`config.mk`:
```
export PLATFORM = ihp-sg13g2
export DESIGN_NAME = decode_seq_stage
export DESIGN_NICKNAME = d
export VERILOG_FILES = /design/src/rtl/decode_seq_stage.sv
export SDC_FILE = /design/constraint.sdc
export NUM_CORES = 1
export LEC_CHECK = 0
export BUFFER_PORTS_ARGS = -buffer_cell sg13g2_buf_2
export CAP_MARGIN = 30
export CORE_UTILIZATION = 30
export DETAILED_ROUTE_END_ITERATION = 16
export MAX_ROUTING_LAYER = Metal4
export PLACE_DENSITY_LB_ADDON = 0.1
export REMOVE_ABC_BUFFERS = 1
export SYNTH_ARGS = -nofsm -noshare
export SYNTH_HDL_FRONTEND = slang
export SYNTH_SLANG_ARGS = --single-unit
```
`constraint.sdc`:
```
create_clock -name clk -period 4.9 [get_ports clk]
set_clock_uncertainty 0.05 [all_clocks]
set_input_delay 0.735 -clock clk [delete_from_list [all_inputs] [get_ports clk]]
set_output_delay 0.735 -clock clk [all_outputs]
set_load 0.01 [all_outputs]
```
`src/rtl/decode_seq_stage.sv`:
```
// Decode stage for the ARM-subset pipeline: field decode, ID/EX register and
// an LDM/STM micro-op sequencer that stalls fetch while a block transfer expands.
//
// state  | meaning
// S_IDLE | decoding InstrD; a block transfer issues its first micro-op here
// S_XFER | issuing one load/store micro-op per remaining list bit
// S_WB   | issuing the base-writeback ADD Rn,Rn,#4*N
module decode_seq_stage #(
    parameter int NREGS = 16,
    parameter int RAW   = $clog2(NREGS),
    parameter int OFFW  = RAW + 3
) (
    input  logic            clk,
    input  logic            reset,
    input  logic [31:0]     InstrD,
    input  logic            ValidD,
    input  logic            StallE,
    input  logic            FlushE,
    output logic            StallD,
    output logic            ValidE,
    output logic            RegWE,
    output logic            MemWE,
    output logic            MemtoRegE,
    output logic            ALUSrcE,
    output logic            BranchE,
    output logic            PCSE,
    output logic            NoWriteE,
    output logic            IgRnE,
    output logic [2:0]      ALUControlE,
    output logic [1:0]      FlagWE,
    output logic [1:0]      ImmSrcE,
    output logic [1:0]      RegSrcE,
    output logic [RAW-1:0]  RdE,
    output logic [RAW-1:0]  RnE,
    output logic [OFFW-1:0] OffsetE,
    output logic            UopE,
    output logic            IllegalE
);

    typedef enum logic [1:0] {S_IDLE, S_XFER, S_WB} seq_t;

    typedef struct packed {
        logic            valid;
        logic            reg_w;
        logic            mem_w;
        logic            mem_to_reg;
        logic            alu_src;
        logic            branch;
        logic            pcs;
        logic            no_write;
        logic            ig_rn;
        logic [2:0]      alu_ctl;
        logic [1:0]      flag_w;
        logic [1:0]      imm_src;
        logic [1:0]      reg_src;
        logic [RAW-1:0]  rd;
        logic [RAW-1:0]  rn;
        logic [OFFW-1:0] offset;
        logic            uop;
        logic            illegal;
    } ectl_t;

    localparam logic [RAW-1:0] PC_IDX = RAW'(NREGS - 1);

    function automatic logic [RAW-1:0] lowest(input logic [NREGS-1:0] v);
        lowest = '0;
        for (int i = NREGS - 1; i >= 0; i--)
            if (v[i]) lowest = RAW'(i);
    endfunction

    function automatic logic [RAW:0] popcount(input logic [NREGS-1:0] v);
        popcount = '0;
        for (int i = 0; i < NREGS; i++)
            popcount = popcount + (RAW+1)'(v[i]);
    endfunction

    function automatic logic [OFFW-1:0] byte_off(input logic [RAW:0] n);
        byte_off = OFFW'(n) << 2;
    endfunction

    function automatic ectl_t xfer_uop(input logic [RAW-1:0] idx, input logic [RAW-1:0] rn,
                                       input logic ld, input logic [OFFW-1:0] off);
        xfer_uop            = '0;
        xfer_uop.valid      = 1'b1;
        xfer_uop.uop        = 1'b1;
        xfer_uop.alu_src    = 1'b1;
        xfer_uop.rd         = idx;
        xfer_uop.rn         = rn;
        xfer_uop.offset     = off;
        xfer_uop.mem_to_reg = ld;
        xfer_uop.reg_w      = ld;
        xfer_uop.mem_w      = ~ld;
        xfer_uop.pcs        = ld & (idx == PC_IDX);
    endfunction

    ectl_t            e_q, e_d;
    seq_t             seq_q, seq_d;
    logic [NREGS-1:0] rem_q, rem_d, pick, rem_nx;
    logic [RAW:0]     cnt_q, cnt_d, k_q, k_d;
    logic [RAW-1:0]   rn_q, rn_d, lo;
    logic             l_q, l_d, w_q, w_d, p_q, p_d;
    logic [1:0]       op;
    logic [5:0]       funct;
    logic [RAW-1:0]   rd_f, rn_f;
    logic [2:0]       alu;
    logic             nw, ig, legal;
    logic             unused_cond;

    assign op          = InstrD[27:26];
    assign funct       = InstrD[25:20];
    assign rn_f        = InstrD[16 +: RAW];
    assign rd_f        = InstrD[12 +: RAW];
    assign unused_cond = ^InstrD[31:28];

    // One lowest-bit picker serves both the first micro-op and the XFER ones.
    always_comb begin
        pick = (seq_q == S_XFER) ? rem_q : InstrD[NREGS-1:0];
        lo   = lowest(pick);
        rem_nx = pick;
        rem_nx[lo] = 1'b0;
    end

    always_comb begin
        e_d   = '0;
        seq_d = seq_q;
        rem_d = rem_q;
        cnt_d = cnt_q;
        k_d   = k_q;
        rn_d  = rn_q;
        l_d   = l_q;
        w_d   = w_q;
        p_d   = p_q;
        alu   = 3'b000;
        nw    = 1'b0;
        ig    = 1'b0;
        legal = 1'b1;
        case (seq_q)
            S_IDLE: if (ValidD) begin
                case (op)
                    2'b00: begin
                        case (funct[4:1])
                            4'b0000: alu = 3'b010;
                            4'b0001: alu = 3'b110;
                            4'b0010: alu = 3'b001;
                            4'b0100: alu = 3'b000;
                            4'b1000: begin alu = 3'b010; nw = 1'b1; end
                            4'b1001: begin alu = 3'b110; nw = 1'b1; end
                            4'b1010: begin alu = 3'b001; nw = 1'b1; end
                            4'b1011: begin alu = 3'b000; nw = 1'b1; end
                            4'b1100: alu = 3'b011;
                            4'b1101: begin alu = 3'b000; ig = 1'b1; end
                            default: legal = 1'b0;
                        endcase
                        if (legal) begin
                            e_d.valid    = 1'b1;
                            e_d.reg_w    = ~nw;
                            e_d.alu_src  = funct[5];
                            e_d.alu_ctl  = alu;
                            e_d.no_write = nw;
                            e_d.ig_rn    = ig;
                            e_d.flag_w   = {funct[0], funct[0] & (alu[2:1] == 2'b00)};
                            e_d.rd       = rd_f;
                            e_d.rn       = rn_f;
                            e_d.pcs      = ~nw & (rd_f == PC_IDX);
                        end else begin
                            e_d.illegal  = 1'b1;
                        end
                    end
                    2'b01: begin
                        e_d.valid      = 1'b1;
                        e_d.alu_src    = 1'b1;
                        e_d.imm_src    = 2'b01;
                        e_d.reg_src    = funct[0] ? 2'b00 : 2'b10;
                        e_d.mem_w      = ~funct[0];
                        e_d.mem_to_reg = funct[0];
                        e_d.reg_w      = funct[0];
                        e_d.rd         = rd_f;
                        e_d.rn         = rn_f;
                        e_d.pcs        = funct[0] & (rd_f == PC_IDX);
                    end
                    2'b10: begin
                        if (funct[5]) begin
                            e_d.valid   = 1'b1;
                            e_d.branch  = 1'b1;
                            e_d.alu_src = 1'b1;
                            e_d.imm_src = 2'b10;
                            e_d.reg_src = 2'b01;
                            e_d.pcs     = 1'b1;
                        end else if (!funct[3]) begin
                            e_d.illegal = 1'b1;
                        end else if (InstrD[NREGS-1:0] != '0) begin
                            e_d   = xfer_uop(lo, rn_f, funct[0], byte_off((RAW+1)'(funct[4])));
                            rem_d = rem_nx;
                            cnt_d = popcount(InstrD[NREGS-1:0]);
                            k_d   = (RAW+1)'(1);
                            rn_d  = rn_f;
                            l_d   = funct[0];
                            w_d   = funct[1];
                            p_d   = funct[4];
                            seq_d = (rem_nx != '0) ? S_XFER : (funct[1] ? S_WB : S_IDLE);
                        end
                    end
                    default: e_d.illegal = 1'b1;
                endcase
            end
            S_XFER: begin
                e_d   = xfer_uop(lo, rn_q, l_q, byte_off(k_q + (RAW+1)'(p_q)));
                rem_d = rem_nx;
                k_d   = k_q + (RAW+1)'(1);
                seq_d = (rem_nx != '0) ? S_XFER : (w_q ? S_WB : S_IDLE);
            end
            S_WB: begin
                e_d.valid   = 1'b1;
                e_d.uop     = 1'b1;
                e_d.reg_w   = 1'b1;
                e_d.alu_src = 1'b1;
                e_d.rd      = rn_q;
                e_d.rn      = rn_q;
                e_d.offset  = byte_off(cnt_q);
                e_d.pcs     = (rn_q == PC_IDX);
                seq_d       = S_IDLE;
            end
            default: seq_d = S_IDLE;
        endcase
    end

    // Held low in reset so fetch is never frozen while the core is held.
    assign StallD = reset & (StallE | (~FlushE & (seq_d != S_IDLE)));

    always_ff @(posedge clk or negedge reset) begin
        if (!reset) begin
            e_q   <= '0;
            seq_q <= S_IDLE;
            rem_q <= '0;
            cnt_q <= '0;
            k_q   <= '0;
            rn_q  <= '0;
            l_q   <= 1'b0;
            w_q   <= 1'b0;
            p_q   <= 1'b0;
        end else if (FlushE) begin
            e_q   <= '0;
            seq_q <= S_IDLE;
            rem_q <= '0;
            cnt_q <= '0;
            k_q   <= '0;
        end else if (!StallE) begin
            e_q   <= e_d;
            seq_q <= seq_d;
            rem_q <= rem_d;
            cnt_q <= cnt_d;
            k_q   <= k_d;
            rn_q  <= rn_d;
            l_q   <= l_d;
            w_q   <= w_d;
            p_q   <= p_d;
        end
    end

    assign ValidE      = e_q.valid;
    assign RegWE       = e_q.reg_w;
    assign MemWE       = e_q.mem_w;
    assign MemtoRegE   = e_q.mem_to_reg;
    assign ALUSrcE     = e_q.alu_src;
    assign BranchE     = e_q.branch;
    assign PCSE        = e_q.pcs;
    assign NoWriteE    = e_q.no_write;
    assign IgRnE       = e_q.ig_rn;
    assign ALUControlE = e_q.alu_ctl;
    assign FlagWE      = e_q.flag_w;
    assign ImmSrcE     = e_q.imm_src;
    assign RegSrcE     = e_q.reg_src;
    assign RdE         = e_q.rd;
    assign RnE         = e_q.rn;
    assign OffsetE     = e_q.offset;
    assign UopE        = e_q.uop;
    assign IllegalE    = e_q.illegal;

endmodule
```
==> impl_metrics.py, run 1 <==
metrics = {
    "clock_network": {
        "clk_path_buf_depth": 2,
        "root_buffer": "buf_8",
        "holdBufCountCts": 0,
        "cts_buffers": 17,
        "cts_htree_levels": 4,
        "cts_sinks": 65,
        "cts_resized": 0,
        "tritoncts": "built",
        "path_clk_slew_ns": 0.03,
        "postCtsSetupBuffers": 0,
        "clk_latency_ns": 0.30,
    },
    "route": {
        "drtIter0Drc": 239,
        "drc": 0,
        "dr.pass1.iters": 4,
        "drt-metal2-wl_um": 11000,
        "dr_wl_metal4_um": 469,
        "post_drt_wl_per_cell_um": 29.1,
        "ant_nets": 0,
        "metal3_length_um": 9830,
        "routed_wirelength_um": 21300,
        "viasPerCell": 6.41,
        "vias": 4699,
    },
    "timing": {
        "tns_ns": 0,
        "fin_crit_ns": 3.81,
        "worst_pin_slew_ns": 0.518,
        "maxSlewViolCount": 0,
        "drv_fanout": 1,
        "rsz0062_at_grt": "no",
        "hold_violations": 0,
        "setup_viol": 0,
        "max_freq_ghz": 0.263,
        "period_share_pct": 77.7,
        "layout_setup_ws_ns": 1.09,
        "max_slew_margin_pct": 79.4,
    },
    "placed_design": {
        "numPortBuffers": 66,
        "place_ws_ns": 1.27,
        "gp_congestion": 0.571,
        "dp_hpwl_um": 17200,
    },
    "worst_setup_path": {
        "critPathKind": "reg2out",
        "critical_path_buf_inv_count": 3,
        "max_stage_delay_ns": 0.28,
        "crit_family": "simple AND/OR/NAND/NOR gates",
        "crit_path_top_delay_cell": "nor2b_1",
        "crit_fanout": 8,
        "cp.required_ns": 4.12,
        "end_kind": "output pin",
        "path_cells": "nor2b_1, buf_1, buf_1, mux2_1, o21ai_1, and3_1, and2_1, a21oi_1, o21ai_1, a21oi_1, or4_1, mux2_1, a21oi_1, buf_2",
        "crit_top_cell": "a21oi_1",
        "start_kind": "flop",
        "cp.arrival_ns": 3.02,
    },
    "cells_and_area": {
        "layout-drive-gt1-share_pct": 12.4,
        "nNetsFinal": 757,
        "areaGrowthSynthToFinish_pct": 13.7,
        "num_antenna_cells": 0,
    },
    "pwr": {
        "power_density_mw_per_mm2": 170,
        "seqPwrFrac_pct": 45.1,
        "p_clk_share_pct": 41.6,
        "peakVddDrop_mv": 1.62,
        "power.internal_mw": 1.34,
        "switchingPower_uw": 356,
        "p_comb_share_pct": 13.4,
        "swShare_pct": 21.0,
        "p_leak_nw": 1180,
    },
    "logic_synthesis": {
        "ys_seq_area_share_pct": 36.3,
        "ys_types": 38,
        "synthFlopType": "dfrbpq_1",
        "ys_ff_latch": 65,
        "syn_area_sq_mm": 0.00876,
        "synthCells": 644,
        "syn-mean-instance-area_sq_um": 13.6,
        "ys_warn_count": 1,
    },
    "die": {
        "core_sq_mm": 0.0283,
        "die_area_sq_mm": 0.0424,
        "ioPinCount": 73,
        "die_h_um": 206,
        "num_rows": 44,
        "tapCellCount": 0,
        "start_util_pct": 30.9,
        "die_x_um": 206,
    },
    "global_routing": {
        "grt_start_max_net_pins": 17,
        "grt_usage_pct": 9.45,
        "grt_overflow": 0,
        "grt_pass1_wl_um": 32700,
        "grt_pass1_vias": 4840,
        "antenna_found_initial": 0,
    },
    "outcome": {
        "status": "finished, violations left",
        "violations": "max-fanout violations",
    },
    "run": {
        "maxCapViolCount": 0,
    },
    "hold_path": {
        "hp-class": "reg2reg",
    },
}
Yosys cell counts, drive strengths merged, types with 12 or more instances:
cell    instances  area (sq um)
nand2          72           526
nor2           72           526
a21oi          68           622
dfrbpq         65          3180
o21ai          63           572
buf            50           528
inv            43           234
mux2           30           548
xnor2          23           334
a22oi          17           184
nor3           17           154
nand2b         15           136
or2            14           129
a21o           13           165
and2           13           118
nand3          12           109
nor2b          12           112
cell families after synthesis:
group / count (synthesis) / share of synthesized area, %
AND/OR/NAND/NOR: 257 / 24.9
flip-flops: 65 / 36.3
other: 1 / 0.0828
multiplexers: 30 / 6.25
buffers and inverters: 93 / 8.70
XOR/XNOR: 27 / 4.47
AO/OA/AOI/OAI: 171 / 19.3
per-layer routing:
layer / GRT usage (%) / share of wire [%] / up-vias
Metal3: 11.1 / 46 / 81
Metal5: - / 0 / -
Metal4: 0 / 2.2 / 0
Metal1: - / - / 2405
Metal2: 16.8 / 52 / 2213
cell usage in the layout (no fill, tap or decap), types with 2 or more instances in the layout:
cell type and instances:
nor2_1 71, nand2_1 71, a21oi_1 67, buf_2 66, dfrbpq_1 65, o21ai_1 63
inv_1 58, buf_1 40, mux2_1 28, xnor2_1 23, nor3_1 17, a22oi_1 17
buf_16 16, nand2b_1 15, or2_1 13, and2_1 13, a21o_1 13, nand3_1 12
nor2b_1 11, a221oi_1 10, nor4_1 9, nand4_1 6, and3_1 5, xor2_1 4
or4_1 3, nand3b_1 3, or3_1 2, mux2_2 2, tielo 2
tightest hold or removal path, cell delays in order (launching register included):
cell and delay (ns):
dfrbpq_1 0.17, nand2_1 0.03, o21ai_1 0.04
path summary, 6_finish.rpt:
kind                          start  cells after the start   endpoint  slack, ns
hold / removal               RnE[0]                      2     RnE[0]       0.23
setup / recovery           seq_q[0]                     14     StallD       1.09
setup reg to reg           seq_q[0]                     13   seq_q[1]       2.18
hold reg to reg              RnE[0]                      2     RnE[0]       0.23
max in group asynchronous     reset                      4     k_q[0]       3.38
min in group asynchronous     reset                      1  rem_q[12]       0.61
layout make-up:
class,instances,area (sq um)
fill,1909,18400
multi-input combinational,485,4810
sequential,65,3180
timing repair buffer,106,889
clock buffer,17,749
inverter,43,234
clock inverter,15,81.6
tie,2,14.5
power by group through the flow:
stage	registers [mW]	logic (mW)	clock network, mW
global placement	0.771	0.226	0
global route	0.767	0.257	0.739
floorplan	0.768	0.145	0
CTS	0.765	0.230	0.714
finish	0.765	0.227	0.706
detailed placement	0.771	0.229	0
state kept, by name (all words and copies together) (netlist names), 3 cells and up:
signal and cells:
ALUControlE 3, OffsetE 5, RdE 4, RnE 4, cnt_q 5, k_q 5, rem_q 15, rn_q 4
metrics by stage:
stage / instances / util, % / cell area (sq um) / power, mW / hold slack, ns
6_report: 733 / 35.2 / 9960 / 1.70 / 0.229
5_1_grt: 733 / 35.2 / 9960 / 1.76 / 0.254
4_1_cts: 733 / 35.2 / 9960 / 1.71 / 0.234
3_5_place_dp: 701 / 32.2 / 9130 / 1.00 / 0.226
3_3_place_gp: 701 / 32.2 / 9130 / 0.997 / 0.222
2_1_floorplan: 595 / - / 8240 / 0.913 / 0.221
Note: power is estimated with default switching activity, not from simulation.
==> run 2, diff against run 1 <==
clock period = 3.7 ns   (was 4.9 ns; I/O delays follow)
==> impl_metrics.py, run 2 (synthesis gave the netlist of run 1 again) <==
metrics = {
    "placed_design": {
        "dpl-instance-area_sq_mm": 0.00913,
        "dp_hpwl_um": 17400,
        "gp_congestion": 0.575,
        "place_ws_ns": 0.468,
        "dp_cells": 701,
        "numPortBuffers": 66,
    },
    "worst_setup_path": {
        "critPathKind": "reg2out",
        "start_kind": "flop",
        "crit_fanout": 8,
        "r2r-start": "seq_q[1]",
        "cp.required_ns": 3.09,
        "reg2reg_to": "seq_q[1]",
        "crit_path_start": "seq_q[1]",
        "rrSetupSlack_ns": 1.19,
        "ff2ff_path_depth": 13,
        "end_kind": "output pin",
        "cp.arrival_ns": 2.80,
        "crit_path_end": "StallD",
    },
    "timing": {
        "drv_fanout": 1,
        "worst_pin_slew_ns": 0.500,
        "period_share_pct": 92.1,
        "tns_ns": 0,
        "layout_setup_ws_ns": 0.292,
        "holdWs_ns": 0.229,
        "rsz0062_at_grt": "no",
        "max_slew_margin_pct": 80.1,
        "maxSlewViolCount": 0,
        "fin_crit_ns": 3.41,
        "setup_viol": 0,
        "max_freq_ghz": 0.293,
        "hold_violations": 0,
    },
    "die": {
        "start_util_pct": 30.9,
        "die_h_um": 206,
        "core_sq_mm": 0.0283,
        "ioPinCount": 73,
        "die_area_sq_mm": 0.0424,
        "num_rows": 44,
        "tapCellCount": 0,
        "die_x_um": 206,
    },
    "route": {
        "ant_nets": 0,
        "routed_wirelength_um": 21500,
        "topRoutingLayerUsed": "Metal4",
        "drc": 0,
        "dr.pass1.iters": 4,
        "dr_wl_metal4_um": 525,
        "drtIter0Drc": 201,
        "post_drt_wl_per_cell_um": 29.4,
        "viasPerCell": 6.38,
        "drt-metal2-wl_um": 11200,
        "vias": 4675,
        "metal3_length_um": 9810,
    },
    "global_routing": {
        "grt_start_max_net_pins": 17,
        "grt_pass1_vias": 4926,
        "antenna_found_initial": 0,
        "grt_overflow": 0,
        "grt_pass1_wl_um": 33300,
        "grt_usage_pct": 9.55,
    },
    "clock_network": {
        "path_clk_slew_ns": 0.03,
        "clk_path_buf_depth": 2,
        "postCtsSetupBuffers": 0,
        "cts_sinks": 65,
        "holdBufCountCts": 0,
        "cts_buffers": 17,
        "cts_htree_levels": 4,
        "tritoncts": "built",
        "clk_latency_ns": 0.30,
        "root_buffer": "buf_8",
    },
    "pwr": {
        "p_leak_nw": 1180,
        "power_density_mw_per_mm2": 226,
        "peakVddDrop_mv": 9.73,
        "total_power_mw": 2.25,
    },
    "cells_and_area": {
        "final_cell_mix": "71 x nor2_1, 71 x nand2_1, 67 x a21oi_1, 67 x buf_2, 65 x dfrbpq_1",
        "nNetsFinal": 757,
        "layout.cells.non_filler": 733,
        "final_core_util_pct": 35.2,
        "n_fill_cell": 1921,
        "largest_reg_flops": 15,
        "final_area_sq_mm": 0.00997,
        "num_antenna_cells": 0,
        "areaGrowthSynthToFinish_pct": 13.7,
        "top_register": "rem_q",
        "layout-drive-gt1-share_pct": 12.7,
    },
    "run": {
        "maxCapViolCount": 0,
    },
    "outcome": {
        "status": "finished, violations left",
        "violations": "max-fanout violations",
    },
    "hold_path": {
        "hp-class": "reg2reg",
    },
}
[run 2: worst min-delay path by stage]
stage | startpoint | endpoint | slack, ns | depth (start not counted)
global placement | RnE[1] | RnE[1] | 0.22 | 2
floorplan | rem_q[13] | rem_q[13] | 0.22 | 2
finish | RnE[0] | RnE[0] | 0.23 | 2
CTS | RnE[2] | RnE[2] | 0.23 | 2
global route | RnE[0] | RnE[0] | 0.25 | 2
detailed placement | RnE[2] | RnE[2] | 0.23 | 2
[run 2: power by group]
group	internal, mW	switching (mW)
Sequential	0.993	0.0193
Clock	0.658	0.281
Combinational	0.124	0.176
[run 2: layer usage]
layer | GRT usage, % | vias up
Metal5 | - | -
Metal4 | 0.115 | 0
Metal3 | 11.4 | 80
Metal2 | 16.6 | 2185
Metal1 | - | 2410
[run 2: cell type report]
cell class	count	area (sq um)	share of cell area, %
Clock inverter	15	81.6	0.819
Timing Repair Buffer	106	891	8.94
Inverter	43	234	2.35
Sequential cell	65	3180	31.9
Multi-Input combinational cell	485	4810	48.3
Clock buffer	17	749	7.52
Tie cell	2	14.5	0.146
[run 2: repair_timing]
item,4_1_cts,5_1_grt
endpoints found under the hold margin,0,0
gates resized for setup,0,1
setup endpoints to repair,0,1
[run 2: critical path, stage by stage, from the launching register on]
cell and delay, ns:
dfrbpq_1 0.24, nand2b_1 0.24, buf_1 0.23, mux2_1 0.25, buf_1 0.14, nor2b_2 0.12
and2_1 0.16, nor2_1 0.06, nor4_1 0.13, nand3_1 0.13, or4_1 0.20, or4_1 0.21
mux2_1 0.15, a21oi_1 0.12, buf_2 0.12
